$ cat config.mk
export PLATFORM = asap7
export DESIGN_NAME = seq_scan_ctrl
export DESIGN_NICKNAME = d
export VERILOG_FILES = /design/src/rtl/seq_scan_pkg.sv /design/src/rtl/seq_pattern_matcher.sv /design/src/rtl/seq_scan_ctrl.sv
export SDC_FILE = /design/constraint.sdc
export NUM_CORES = 1
export LEC_CHECK = 0
export BUFFER_PORTS_ARGS = -buffer_cell BUFx2_ASAP7_75t_R
export CORE_MARGIN = 0.75
export CORE_UTILIZATION = 31
export CORNER = TC
export DETAILED_ROUTE_END_ITERATION = 16
export PLACE_DENSITY = 0.6
export SYNTH_ARGS = -nofsm -noshare
export SYNTH_HDL_FRONTEND = slang
export SYNTH_SLANG_ARGS = --single-unit
$ cat constraint.sdc
# times in ps, capacitances in fF
create_clock -name clk -period 760 [get_ports clk]
set_input_delay 152 -clock clk [delete_from_list [all_inputs] [get_ports clk]]
set_output_delay 152 -clock clk [all_outputs]
set_load 5 [all_outputs]
$ cat src/rtl/seq_scan_pkg.sv
// Shared types, default sizes and helpers for the serial scan controller.
package seq_scan_pkg;

   localparam int DEF_DATA_W  = 8;
   localparam int DEF_PAT_MAX = 8;
   localparam int DEF_CNT_W   = 16;

   typedef enum logic {
      IDLE  = 1'b0,
      SHIFT = 1'b1
   } state_t;

   // A length of 0 still means "compare one bit"; anything longer than the
   // history register is limited to the full history.
   function automatic int clamp_len(input int len, input int pat_max);
      if (len < 1)
         return 1;
      else if (len > pat_max)
         return pat_max;
      return len;
   endfunction

endpackage

$ cat src/rtl/seq_pattern_matcher.sv
// Moore serial pattern matcher: keeps the most recent PAT_MAX bits and flags
// when the newest len bits equal the programmed pattern.
module seq_pattern_matcher
   import seq_scan_pkg::*;
#(
   parameter int PAT_MAX = DEF_PAT_MAX
) (
   input  logic                         clk,
   input  logic                         rst,
   input  logic                         clear,
   input  logic                         shift_en,
   input  logic                         bit_in,
   input  logic [PAT_MAX-1:0]           pattern,
   input  logic [$clog2(PAT_MAX+1)-1:0] len,
   output logic                         match
);

   localparam int LEN_W = $clog2(PAT_MAX+1);

   logic [PAT_MAX-1:0] hist;
   logic [LEN_W-1:0]   nbits;
   logic               fresh;
   logic [PAT_MAX-1:0] mask;

   // Bit history; clear wins over a shift so the bit in flight is dropped.
   always_ff @(posedge clk) begin
      if (rst || clear) begin
         hist  <= '0;
         nbits <= '0;
         fresh <= 1'b0;
      end else begin
         fresh <= shift_en;
         if (shift_en) begin
            hist <= {hist[PAT_MAX-2:0], bit_in};
            if (nbits != LEN_W'(PAT_MAX))
               nbits <= nbits + 1'b1;
         end
      end
   end

   // Select the low len bits for comparison.
   always_comb begin
      mask = '0;
      for (int k = 0; k < PAT_MAX; k++)
         mask[k] = (k < int'(len));
   end

   assign match = fresh && (nbits >= len) && (((hist ^ pattern) & mask) == '0);

endmodule

$ cat src/rtl/seq_scan_ctrl.sv
// Accepts words over valid/ready, serializes them MSB-first into the pattern
// matcher, counts detections and raises a sticky threshold interrupt.
module seq_scan_ctrl
   import seq_scan_pkg::*;
#(
   parameter int DATA_W  = DEF_DATA_W,
   parameter int PAT_MAX = DEF_PAT_MAX,
   parameter int CNT_W   = DEF_CNT_W
) (
   input  logic                         clk,
   input  logic                         rst,
   input  logic                         cfg_we,
   input  logic [PAT_MAX-1:0]           cfg_pattern,
   input  logic [$clog2(PAT_MAX+1)-1:0] cfg_len,
   input  logic [CNT_W-1:0]             cfg_thresh,
   input  logic                         in_valid,
   output logic                         in_ready,
   input  logic [DATA_W-1:0]            in_data,
   output logic                         bit_out,
   output logic                         busy,
   output logic                         match,
   output logic [CNT_W-1:0]             match_count,
   output logic                         irq,
   input  logic                         irq_clr
);

   localparam int LEN_W = $clog2(PAT_MAX+1);
   localparam int IDX_W = (DATA_W > 1) ? $clog2(DATA_W) : 1;

   state_t             state, state_nxt;
   logic [DATA_W-1:0]  word;
   logic [IDX_W-1:0]   bit_idx;
   logic               last_bit;
   logic               accept;
   logic [PAT_MAX-1:0] pattern_q;
   logic [LEN_W-1:0]   len_q;
   logic [CNT_W-1:0]   thresh_q;
   logic [CNT_W-1:0]   cnt_inc;
   logic               irq_set;

   assign last_bit = (bit_idx == IDX_W'(DATA_W-1));
   assign accept   = in_valid && in_ready;
   assign bit_out  = busy && word[IDX_W'(DATA_W-1) - bit_idx];

   // Next state and handshake; in_ready depends only on state and bit_idx.
   always_comb begin
      state_nxt = state;
      in_ready  = 1'b0;
      busy      = 1'b0;
      case (state)
         IDLE: begin
            in_ready = 1'b1;
            if (in_valid)
               state_nxt = SHIFT;
         end
         SHIFT: begin
            busy = 1'b1;
            if (last_bit) begin
               in_ready = 1'b1;
               if (!in_valid)
                  state_nxt = IDLE;
            end
         end
         default: state_nxt = IDLE;
      endcase
   end

   // State register.
   always_ff @(posedge clk) begin
      if (rst)
         state <= IDLE;
      else
         state <= state_nxt;
   end

   // Serializer: load on handshake, otherwise step through the word.
   always_ff @(posedge clk) begin
      if (rst) begin
         word    <= '0;
         bit_idx <= '0;
      end else if (accept) begin
         word    <= in_data;
         bit_idx <= '0;
      end else if (busy) begin
         bit_idx <= last_bit ? '0 : bit_idx + 1'b1;
      end
   end

   // Configuration registers; length is clamped once on write.
   always_ff @(posedge clk) begin
      if (rst) begin
         pattern_q <= '0;
         len_q     <= LEN_W'(1);
         thresh_q  <= '0;
      end else if (cfg_we) begin
         pattern_q <= cfg_pattern;
         len_q     <= LEN_W'(clamp_len(int'(cfg_len), PAT_MAX));
         thresh_q  <= cfg_thresh;
      end
   end

   seq_pattern_matcher #(
      .PAT_MAX (PAT_MAX)
   ) u_matcher (
      .clk      (clk),
      .rst      (rst),
      .clear    (cfg_we),
      .shift_en (busy),
      .bit_in   (bit_out),
      .pattern  (pattern_q),
      .len      (len_q),
      .match    (match)
   );

   assign cnt_inc = (match_count == '1) ? match_count : match_count + 1'b1;
   assign irq_set = match && (thresh_q != '0) && (cnt_inc == thresh_q);

   // Saturating detection count and sticky irq; a set beats a same-cycle clear.
   always_ff @(posedge clk) begin
      if (rst || cfg_we) begin
         match_count <= '0;
         irq         <= 1'b0;
      end else begin
         if (match)
            match_count <= cnt_inc;
         if (irq_set)
            irq <= 1'b1;
         else if (irq_clr)
            irq <= 1'b0;
      end
   end

endmodule

## Word level (Yosys, flattened, before mapping)

Cells that the tools add are included.

| storage, ports and cells | value |
|---|---|
| word-level logic and storage cells | 65 |
| register bits | 70 |
| memory bits (writable) | 0 |
| latch bits | 0 |
| bits in read-only memories | 0 |
| output and inout bits | 21 |
| bits of input ports | 41 |
| memories kept | 0 |

| cells by class | value |
|---|---|
| div/mod/pow operators | 0 |
| equal/unequal tests | 4 |
| shift-type cells | 0 |
| bitwise logic cells | 3 |
| mux-type cells | 19 |
| multiply operators | 0 |
| $add $sub $neg | 4 |
| $lt $le $gt $ge | 12 |
| reductions and logical operators | 12 |

Operators with widths:

| kind | number |
|---|---|
| $add 16x1->16 const B | 1 |
| $eq 16x16->1 | 1 |
| $eq 16x16->1 const B | 1 |
| $lt 3x4->1 const A | 4 |
| $mux 16 | 1 |
| $reduce_bool 16->1 | 1 |
| $mux 4 | 3 |
| $mux 1 | 11 |
| $and 8x8->8 | 1 |
| $logic_not 8->1 | 1 |
| $lt 1x4->1 const A | 2 |
| $lt 2x4->1 const A | 2 |
| $xor 8x8->8 | 1 |
| $logic_and 1x1->1 | 6 |
| $add 4x1->4 const B | 1 |
| $ge 4x4->1 | 1 |
| $gt 4x4->1 const B | 1 |
| $lt 3x4->1 const B | 1 |
| $lt 4x1->1 const B | 1 |
| $ne 4x4->1 const B | 1 |
| $pmux 1 s2 | 2 |
| $add 3x1->3 const B | 1 |
| $bmux 1 s3 | 1 |
| $eq 3x3->1 const B | 1 |
| 7 further kinds | 7 |

## Longest topological paths before layout

Gate-level depths: netlist (run 1).

| logic depth | value |
|---|---|
| word-level depth | 7 |
| gate-level depth with buffers | 10 |
| gate-level depth less buffers | 7 |

## By module

From an unflattened synthesis (run 1), not the netlist that was laid out.

| unflattened totals | value |
|---|---|
| cells, all modules | 455 |
| area, all modules | 57.897 um2 |

Modules (own cells, without submodules):

| module | times used | cells each | seq. area each (um2) | area an instance (um2) |
|---|---|---|---|---|
| seq_scan_ctrl | 1 | 370 | 16.621 | 46.846 |
| seq_pattern_matcher | 1 | 85 | 3.791 | 11.052 |

## Worst setup path before layout (run 1)

Ideal clock, no wire load.

| path | value |
|---|---|
| path type | reg-to-output |
| start | reg u_matcher.hist[1] |
| end | out match |
| arrival | 256.2 ps |
| cell stages (with the launch flop) | 6 |
| path buffers | 0 |
| setup slack | 351.8 ps |
| required time | 608.0 ps |
| cells stage by stage | DFFHQNx1 > XNOR2x2 > AO32x1 > OA221x2 > NAND3x1 > INVx1 |

| between the ends | value |
|---|---|
| longest elaborated chain between the ends | 4 |

Ends and longest elaborated chain:

| what | RTL line | text |
|---|---|---|
| start, declared | seq_pattern_matcher.sv:20 | `logic [PAT_MAX-1:0] hist;` |
| start signal, assigned | seq_pattern_matcher.sv:34 | `hist <= {hist[PAT_MAX-2:0], bit_in};` |
| $xor 8x8->8 | seq_pattern_matcher.sv:48 | `assign match = fresh && (nbits >= len) && (((hist ^ pattern) & mask) == '0);` |
| $and 8x8->8 | seq_pattern_matcher.sv:48 |  |
| $logic_not 8->1 | seq_pattern_matcher.sv:48 |  |
| $logic_and 1x1->1 | seq_pattern_matcher.sv:48 |  |
| end, declared | seq_scan_ctrl.sv:21 | `output logic match,` |

Every way passes these cells.

## Worst setup path after layout (run 1)

Ends and elaborated chain as after synthesis.

==> results of run 1 <==
[state kept, by name (all words and copies together) (netlist names)]
name and count:
match_count 16, thresh_q 16, pattern_q 8, u_matcher.hist 8
word 8, len_q 4, u_matcher.nbits 4, bit_idx 3
irq 1, state 1, u_matcher.fresh 1
[synth_stat cells, types with 4 or more instances]
cell type and count:
BUFx6f 5, OR3x1 15, XNOR2x2 15, XOR2x2 8, AND3x1 11, AO22x1 6
AOI21x1 5, AND4x1 6, INVx1 46, OA21x2 12, OA211x2 56, NAND2x1 54
AO21x1 24, NOR3x1 4, OR2x2 13, NOR2x1 10, OR4x1 7, OAI21x1 5
AND2x2 15, DFFHQNx1 70, BUFx2 23
[cell families (layout without fill, tap and decap cells)]
family	Yosys count	after routing
AOI/OAI and AO/OA	121	121
xor gates and xnor gates	23	23
buffers and inverters	79	125
DFF	70	70
and+or+nand+nor	144	144
[per-layer routing]
layer	global-route usage, %	vias to the layer above	part of all wire, %
M1	-	1602	-
M2	14.2	2131	42
M3	12.1	203	48
M4	1.76	45	6.3
M5	2.40	0	3.5
M6	0	0	0
M7	0	-	0
[worst max-delay path, stage by stage, from the launching register on]
cell and delay [ps]:
DFFHQNx1 67, XNOR2x2 42, AO32x1 32, OA221x2 38, NAND3x1 77, INVx1 54, BUFx2 44
[through the flow]
stage / worst slack [ps] / power [mW] / hold slack, ps
2_1_floorplan: 352 / 0.150 / 67.3
3_3_place_gp: 260 / 0.156 / 69.1
3_5_place_dp: 254 / 0.157 / 69.6
4_1_cts: 183 / 0.234 / 70.1
5_1_grt: 169 / 0.240 / 73.5
6_report: 182 / 0.233 / 70.7
[placed cells by master (no fill, tap or decap), types with 2 or more instances in the layout]
master / Yosys / final
AND2x2: 15 / 15
AND3x1: 11 / 11
AND4x1: 6 / 6
AND5x1: 3 / 3
AO21x1: 24 / 24
AO22x1: 6 / 6
AO32x1: 2 / 2
AOI211x1: 2 / 2
AOI21x1: 5 / 5
BUFx2: 23 / 64
BUFx4: 0 / 9
DFFHQNx1: 70 / 70
INVx1: 46 / 45
INVx2: 1 / 2
INVx3: 0 / 2
NAND2x1: 54 / 54
NAND3x1: 2 / 2
NOR2x1: 10 / 10
NOR3x1: 4 / 4
OA211x2: 56 / 56
OA21x2: 12 / 12
OA31x2: 2 / 2
OAI21x1: 5 / 5
OR2x2: 13 / 13
OR3x1: 15 / 15
OR4x1: 7 / 7
OR5x1: 3 / 3
XNOR2x2: 15 / 15
XOR2x2: 8 / 8
[where the power goes]
part	internal [mW]	switching [mW]
clock network	0.0416	0.0393
logic	0.0188	0.0136
registers	0.114	0.00604
[final timing paths]
check	startpoint	endpoint	cells past startpoint
max	u_matcher.hist[1]	match	6
max reg2reg	match_count[0]	irq	7
min	u_matcher.nbits[2]	u_matcher.nbits[2]	2
min reg2reg	u_matcher.nbits[2]	u_matcher.nbits[2]	2
[cell type report]
cell class | instances | share of cell area (%)
Sequential cell | 70 | 32.4
Clock buffer | 14 | 2.68
Inverter | 47 | 3.31
Timing Repair Buffer | 62 | 7.19
Tap cell | 98 | 4.53
Clock inverter | 2 | 0.231
Multi-Input combinational cell | 288 | 49.7
==> reports/results.txt, run 1 <==
Design area - 63.1 um2
Min cycle time layout - 578 ps
Worst slew pin tran - 238 ps
Worst EP required - 608 ps
Setup slack, reg-to-reg - 343 ps
Sequential-to-total area share from yosys stat - 36.1%
Unrepaired setup endpoints after global routing - false
Root Driver - BUFx4
Number of warnings issued by yosys - 1
Xor/xnor share of the synthesized area - 6.52%
Gate Count Post-Synth - 437
Core ar. - 179 um2
DRT Pass-1 Iters - 3
Status - finished clean
Largest family of logic cells by synthesized area - compound AO/OA/AOI/OAI gates
Placed cells - 565
Via Count - 3981
Syn Area/Cell - 0.130 um2
Vias in the first global route - 3729
Worst Hold Class - flop to flop
Final setup vio count - 0
Synth cell types - 38
Async S/R FF share, synth - 0%
Drc violations - 0
Initial Utilization - 31.7%
CTS sink count - 70
H-tree level count - 3
Number of synthesized register bits - 70
ANT nets after route - 0
Adder-Cell Fraction of Synth Area - 0%
CTS Buf Count - 9
Period utilization - 76.0%
Slew Viols, Final - 0
Worst setup SP type - flop
Worst VDD drop - 0.879 mV
# hold bufs at CTS - 0
M4 wire len - 71 um
Later-pin clock latency in the skew report - 64 ps
DP HPWL - 850 um
Crit-path max FO - 19
Rows - 49
Leak Pwr - 54.2 nW
Die Width - 15.0 um
Nets - 519
Crit end category - primary output
Slew HR - 25.5%
Via density - 6.85
Complex-gate fraction of the synthesized area - 24.8%
Setup TNS - 0 ps
Die height - 15.0 um
Post-CTS setup repair buffer count - 0
CTS max path bufs - 2
CTS tree - built
Multi-input gate area - 31.3 um2
Share of the synthesized area in the top cell type - 36.1%
Final std cells w/o fill - 581
Storage element area - 20.4 um2
First-pass GRT wire length - 1810 um
Gr usage total - 6.24%
Die Area - 225 um2
Top post-synthesis cells by area - DFFHQNx1 36%, OA211x2 12%, NAND2x1 8.3%, XNOR2x2 4.2%, AO21x1 3.7%
Power per cell area - 3700 nW/um2
Wire per inst - 1.95 um
Port bufs - 61
Final Hold Viols - 0
Fillers - 838
Synthesis-to-finish area growth - 11.4%
# diodes - 0
Max Freq - 1730 MHz
Global route overflow - 0
Wire length on M2 - 479 um
MaxCap Viol Count - 0
Area after DPL - 61.2 um2
Dominant synthesized flop cell - DFFHQNx1
Crit Path Class - flop to primary output
Simple-Gate Fraction of Synth Area - 24.0%
Share of cells above drive strength 1 - 42.9%
Worst-path clk slew - 23 ps
Data arrival, critical path - 426 ps
CTS resizes - 0
Post-synth top area cell - DFFHQNx1
Synthesized area - 56.6 um2
Maximum number of pins on one net before global-route repair - 54
Util after Layout - 35.3%
Clock Skew - 3.53 ps
M3 WL - 544 um
Synthesized Nets - 478
Drt first-iter violations - 81
Final WL - 1140 um
GPL Wtd Cong - 0.509
Top-Level Pins - 62
Note: power is estimated with default switching activity, not from simulation.
==> inputs of run 2 (changes only) <==
- clock period: 760 -> 555 ps (I/O delays scaled with it)
==> run 2 against run 1 <==
Against the previous run: clock power increased by 45%; global-route usage about the same; clock skew is essentially flat; total power rose by 39%; sequential power grew 37%; clock-buffer cell count down 2; register-to-register slack lost 200 ps; largest power group unchanged; hold slack worse by 5.7 ps; design area grew 0.49%; critical path depth unchanged; sequential share of layout area fell by 0.16 points.
==> reports/results.txt, run 2 (synthesized netlist as in run 1, its figures left out) <==
Nets - 521
M3 WL - 522 um
Commonest non-fill, non-tap cell in the layout - DFFHQNx1
Unrepaired setup endpoints after global routing - false
Worst Hold Class - input pin to flop
CTS tree - built
Final WL - 1110 um
Crit-path max FO - 6
Slew HR - 29.0%
Worst EP required - 444 ps
Worst VDD drop - 1.55 mV
Rows - 49
Later-pin clock latency in the skew report - 64 ps
First-pass GRT wire length - 1810 um
Via density - 6.82
GPL Wtd Cong - 0.530
Worst hold path endpoint - state
MaxCap Viol Count - 0
Drc violations - 0
CTS sink count - 70
Largest regs - match_count (16), thresh_q (16)
Setup TNS - 0 ps
Most frequent cells in the layout - 70 x DFFHQNx1, 61 x BUFx2, 56 x OA211x2
Wire length on M2 - 477 um
Initial Utilization - 31.7%
M4 wire len - 73 um
Min cycle time layout - 442 ps
DRT Pass-1 Iters - 2
Gr usage total - 6.19%
Maximum number of pins on one net before global-route repair - 54
Global route overflow - 0
Worst setup SP type - flop
Power per cell area - 5130 nW/um2
Crit Path Class - flop to primary output
Slew Viols, Final - 0
Leak Pwr - 54.8 nW
# hold bufs at CTS - 0
Critical R2R Capture - irq
Top-Level Pins - 62
CTS max path bufs - 2
# diodes - 0
Core ar. - 179 um2
ANT nets after route - 0
Post-CTS setup repair buffer count - 0
Final Hold Viols - 0
Root Driver - BUFx4
Share of cells above drive strength 1 - 43.1%
Setup slack, reg-to-reg - 146 ps
Wire per inst - 1.90 um
Final setup vio count - 0
Die Width - 15.0 um
Crit end category - primary output
Status - finished clean
Fillers - 880
Worst-path clk slew - 24 ps
Worst slew pin tran - 227 ps
DP HPWL - 841 um
Max Freq - 2260 MHz
Data arrival, critical path - 331 ps
Die height - 15.0 um
Drt first-iter violations - 131
FF-to-FF path depth - 7
Synthesis-to-finish area growth - 11.9%
HP Start - rst
Worst r2r src - match_count[0]
Die Area - 225 um2
CTS resizes - 0
Tot Pwr - 0.325 mW
Uppermost layer routed - M5
H-tree level count - 3
Period utilization - 79.7%
Hold depth - 2
CTS Buf Count - 9
Port bufs - 61
Via Count - 3978
Clock Skew - 3.55 ps
Vias in the first global route - 3782
run 2: cell count changes in the layout (fill, tap and decap cells not counted), sizes merged:
cell	change
INV	+2
run 2: worst max-delay path: stages, from the launching register on:
cell and delay, ps:
DFFHQNx1 66, XNOR2x2 41, AO32x1 31, OA221x2 39, NAND3x1 18, INVx1 30
BUFx2 39
run 2: where the power goes:
part	switching [mW]	internal [mW]	leakage, nW
Sequential	0.00830	0.156	15.6
Combinational	0.0183	0.0259	36.6
Clock	0.0561	0.0606	2.54
Total	0.0826	0.242	54.8
run 2: worst max-delay path by stage:
stage | start | end | slack [ps] | cells after the start
after floorplan | u_matcher.hist[1] | match | 188 | 5
after global placement | match_count[0] | irq | 152 | 7
after detailed placement | match_count[0] | irq | 148 | 7
after CTS | u_matcher.hist[1] | match | 109 | 6
after global routing | len_q[3] | match | 99 | 6
final | u_matcher.hist[1] | match | 113 | 6
run 2: area by class of cell:
class | instances | area (um2) | area share [%]
well taps | 98 | 2.86 | 4.51
flip-flops and latches | 70 | 20.4 | 32.2
multi-input cells | 288 | 31.3 | 49.5
clock buffers | 12 | 1.68 | 2.65
repair buffers | 64 | 4.71 | 7.43
inverters | 47 | 2.08 | 3.29
clock inverters | 4 | 0.292 | 0.460
run 2: per-stage QoR:
step | std cells | setup WS (ps) | util [%] | cell area, um2 | hold WS (ps)
3_5_place_dp | 567 | 148 | 34.4 | 61.4 | 69.8
2_1_floorplan | 437 | 188 | - | 56.6 | 67.3
6_report | 583 | 113 | 35.5 | 63.4 | 64.9
4_1_cts | 583 | 109 | 35.5 | 63.4 | 62.4
5_1_grt | 583 | 98.7 | 35.5 | 63.4 | 61.7
3_3_place_gp | 567 | 152 | 34.4 | 61.4 | 69.4
run 2: metal layers:
metal | global-route usage (%) | vias to the layer above
M1 | - | 1606
M4 | 1.87 | 47
M5 | 2.33 | 0
M3 | 11.7 | 178
M2 | 14.4 | 2147
M7 | 0 | -
M6 | 0 | 0
==> inputs of run 3 (changes only) <==
- clock period: 555 -> 445 ps (I/O delays scaled with it)
==> run 3 against run 2 <==
Against the previous run: total power rose by 29%; sequential cell count stayed put; design area up 1.4%; sequential share of layout area fell by 0.45 points; core utilization up 0.50 points; critical endpoint unchanged; largest cell class unchanged; largest power group unchanged.
==> reports/results.txt, run 3 (synthesized netlist as in run 1, its figures left out) <==
Rows - 49
Final Hold Viols - 0
M2 Usage GRT - 14.6%
Maximum number of pins on one net before global-route repair - 37
Final setup vio count - 0
Max Freq - 2360 MHz
MaxCap Viol Count - 0
Root Driver - BUFx4
Int Pwr - 0.315 mW
Switching pwr - 0.104 mW
# hold bufs at CTS - 0
Pre-CTS WS - 56.8 ps
M3 Track Usage GR - 12.2%
DRT Pass-1 Iters - 3
Global route hottest layer - M2
Crit end category - primary output
CTS sink count - 70
Initial Utilization - 31.7%
Slew Viols, Final - 0
Slew HR - 37.1%
Slowest cell delay on critical path - 68 ps
Share of cells above drive strength 1 - 43.9%
Switching portion of total power - 24.9%
Via density - 6.86
Drc violations - 0
Worst setup SP type - flop
CTS Buf Count - 9
Nets - 529
Final WL - 1140 um
Combinational Power Share - 13.5%
# diodes - 0
GRT M4 Usage - 1.73%
Data arrival, critical path - 335 ps
Die height - 15.0 um
Top-Level Pins - 62
H-tree level count - 3
CTS max path bufs - 2
Leak Pwr - 56.6 nW
Vias in the first global route - 3918
Sequential Power Share - 48.6%
Clock Skew - 4.31 ps
Unrepaired setup endpoints after global routing - false
FF-to-FF path depth - 7
Core ar. - 179 um2
Status - finished clean
Clock network fraction of design power - 37.9%
Hold depth - 2
ANT nets after route - 0
Later-pin clock latency in the skew report - 64 ps
Worst VDD drop - 1.77 mV
Drt first-iter violations - 82
CTS tree - built
GPL Wtd Cong - 0.545
Power per cell area - 6520 nW/um2
Worst slew pin tran - 201 ps
Wire per inst - 1.93 um
Design area - 64.3 um2
Worst Hold Class - input pin to flop
Cell family with most CP delay - compound AO/OA/AOI/OAI gates
CTS resizes - 0
Final WS setup - 21.1 ps
Post-CTS setup repair buffer count - 0
Gr usage total - 6.30%
Global route overflow - 0
Port bufs - 61
Cells along the critical path - XNOR2x2, AO32x1, OA221x2, NAND3x1, INVx1, BUFx2
Via Count - 4047
Worst EP required - 356 ps
Setup TNS - 0 ps
Die Area - 225 um2
DP HPWL - 857 um
Min cycle time layout - 424 ps
Placed cells - 575
Worst path buffer plus inverter count - 2
First-pass GRT wire length - 1840 um
CP max stage cell - DFFHQNx1
Die Width - 15.0 um
Area after DPL - 62.1 um2
Crit Path Class - flop to primary output
Crit-path max FO - 6
Critical Path Stages - 6
Worst-path clk slew - 23 ps
Commonest non-fill, non-tap cell in the layout - DFFHQNx1
Synthesis-to-finish area growth - 13.5%
Final std cells w/o fill - 590
Most frequent cells in the layout - 70 x DFFHQNx1, 61 x BUFx2, 56 x OA211x2
Period utilization - 95.3%
Largest regs - match_count (16), thresh_q (16)
## run 3: cell count changes in the layout (fill, tap and decap cells not counted)
| cell | delta |
|---|---|
| BUFx3 | +8 |
| BUFx24 | +1 |
| INVx3 | -2 |
| INVx5 | +1 |
| BUFx10 | -1 |
## run 3: cell type report
| cell class | instances | area (um2) |
|---|---|---|
| sequential | 70 | 20.4 |
| clock inverter | 3 | 0.248 |
| inverter | 47 | 2.08 |
| timing repair buffer | 72 | 5.41 |
| tap | 98 | 2.86 |
| fill | 867 | 114 |
| multi-input combinational | 288 | 31.3 |
| clock buffer | 12 | 1.91 |
## run 3: through the flow
step	power [mW]	hold WS (ps)	util (%)
2_1_floorplan	0.257	67.3	-
3_3_place_gp	0.268	69.4	34.8
3_5_place_dp	0.268	70.3	34.8
4_1_cts	0.422	40.9	36.0
5_1_grt	0.432	39.0	36.0
6_report	0.419	43.5	36.0
## run 3: final timing paths
check	from	end	slack [ps]
worst max-delay path	u_matcher.hist[1]	match	21
worst min-delay path	rst	state	43
worst max register to register	match_count[6]	irq	57
worst min register to register	u_matcher.nbits[2]	u_matcher.nbits[2]	70
## run 3: power groups by stage
| stage | Combinational [mW] | Clock [mW] | Sequential [mW] |
|---|---|---|---|
| after global placement | 0.0563 | 0 | 0.211 |
| after CTS | 0.0569 | 0.162 | 0.204 |
| after global routing | 0.0594 | 0.168 | 0.204 |
| after detailed placement | 0.0567 | 0 | 0.211 |
| after floorplan | 0.0481 | 0 | 0.209 |
| final | 0.0565 | 0.159 | 0.204 |
## run 3: metal layers
layer / up-vias / part of all wire (%) / routed length, um
M4: 42 / 6.7 / 76
M2: 2198 / 42 / 480
M1: 1621 / - / -
M5: 0 / 3.3 / 37
M3: 186 / 48 / 544
M7: - / 0 / 0
M6: 0 / 0 / 0
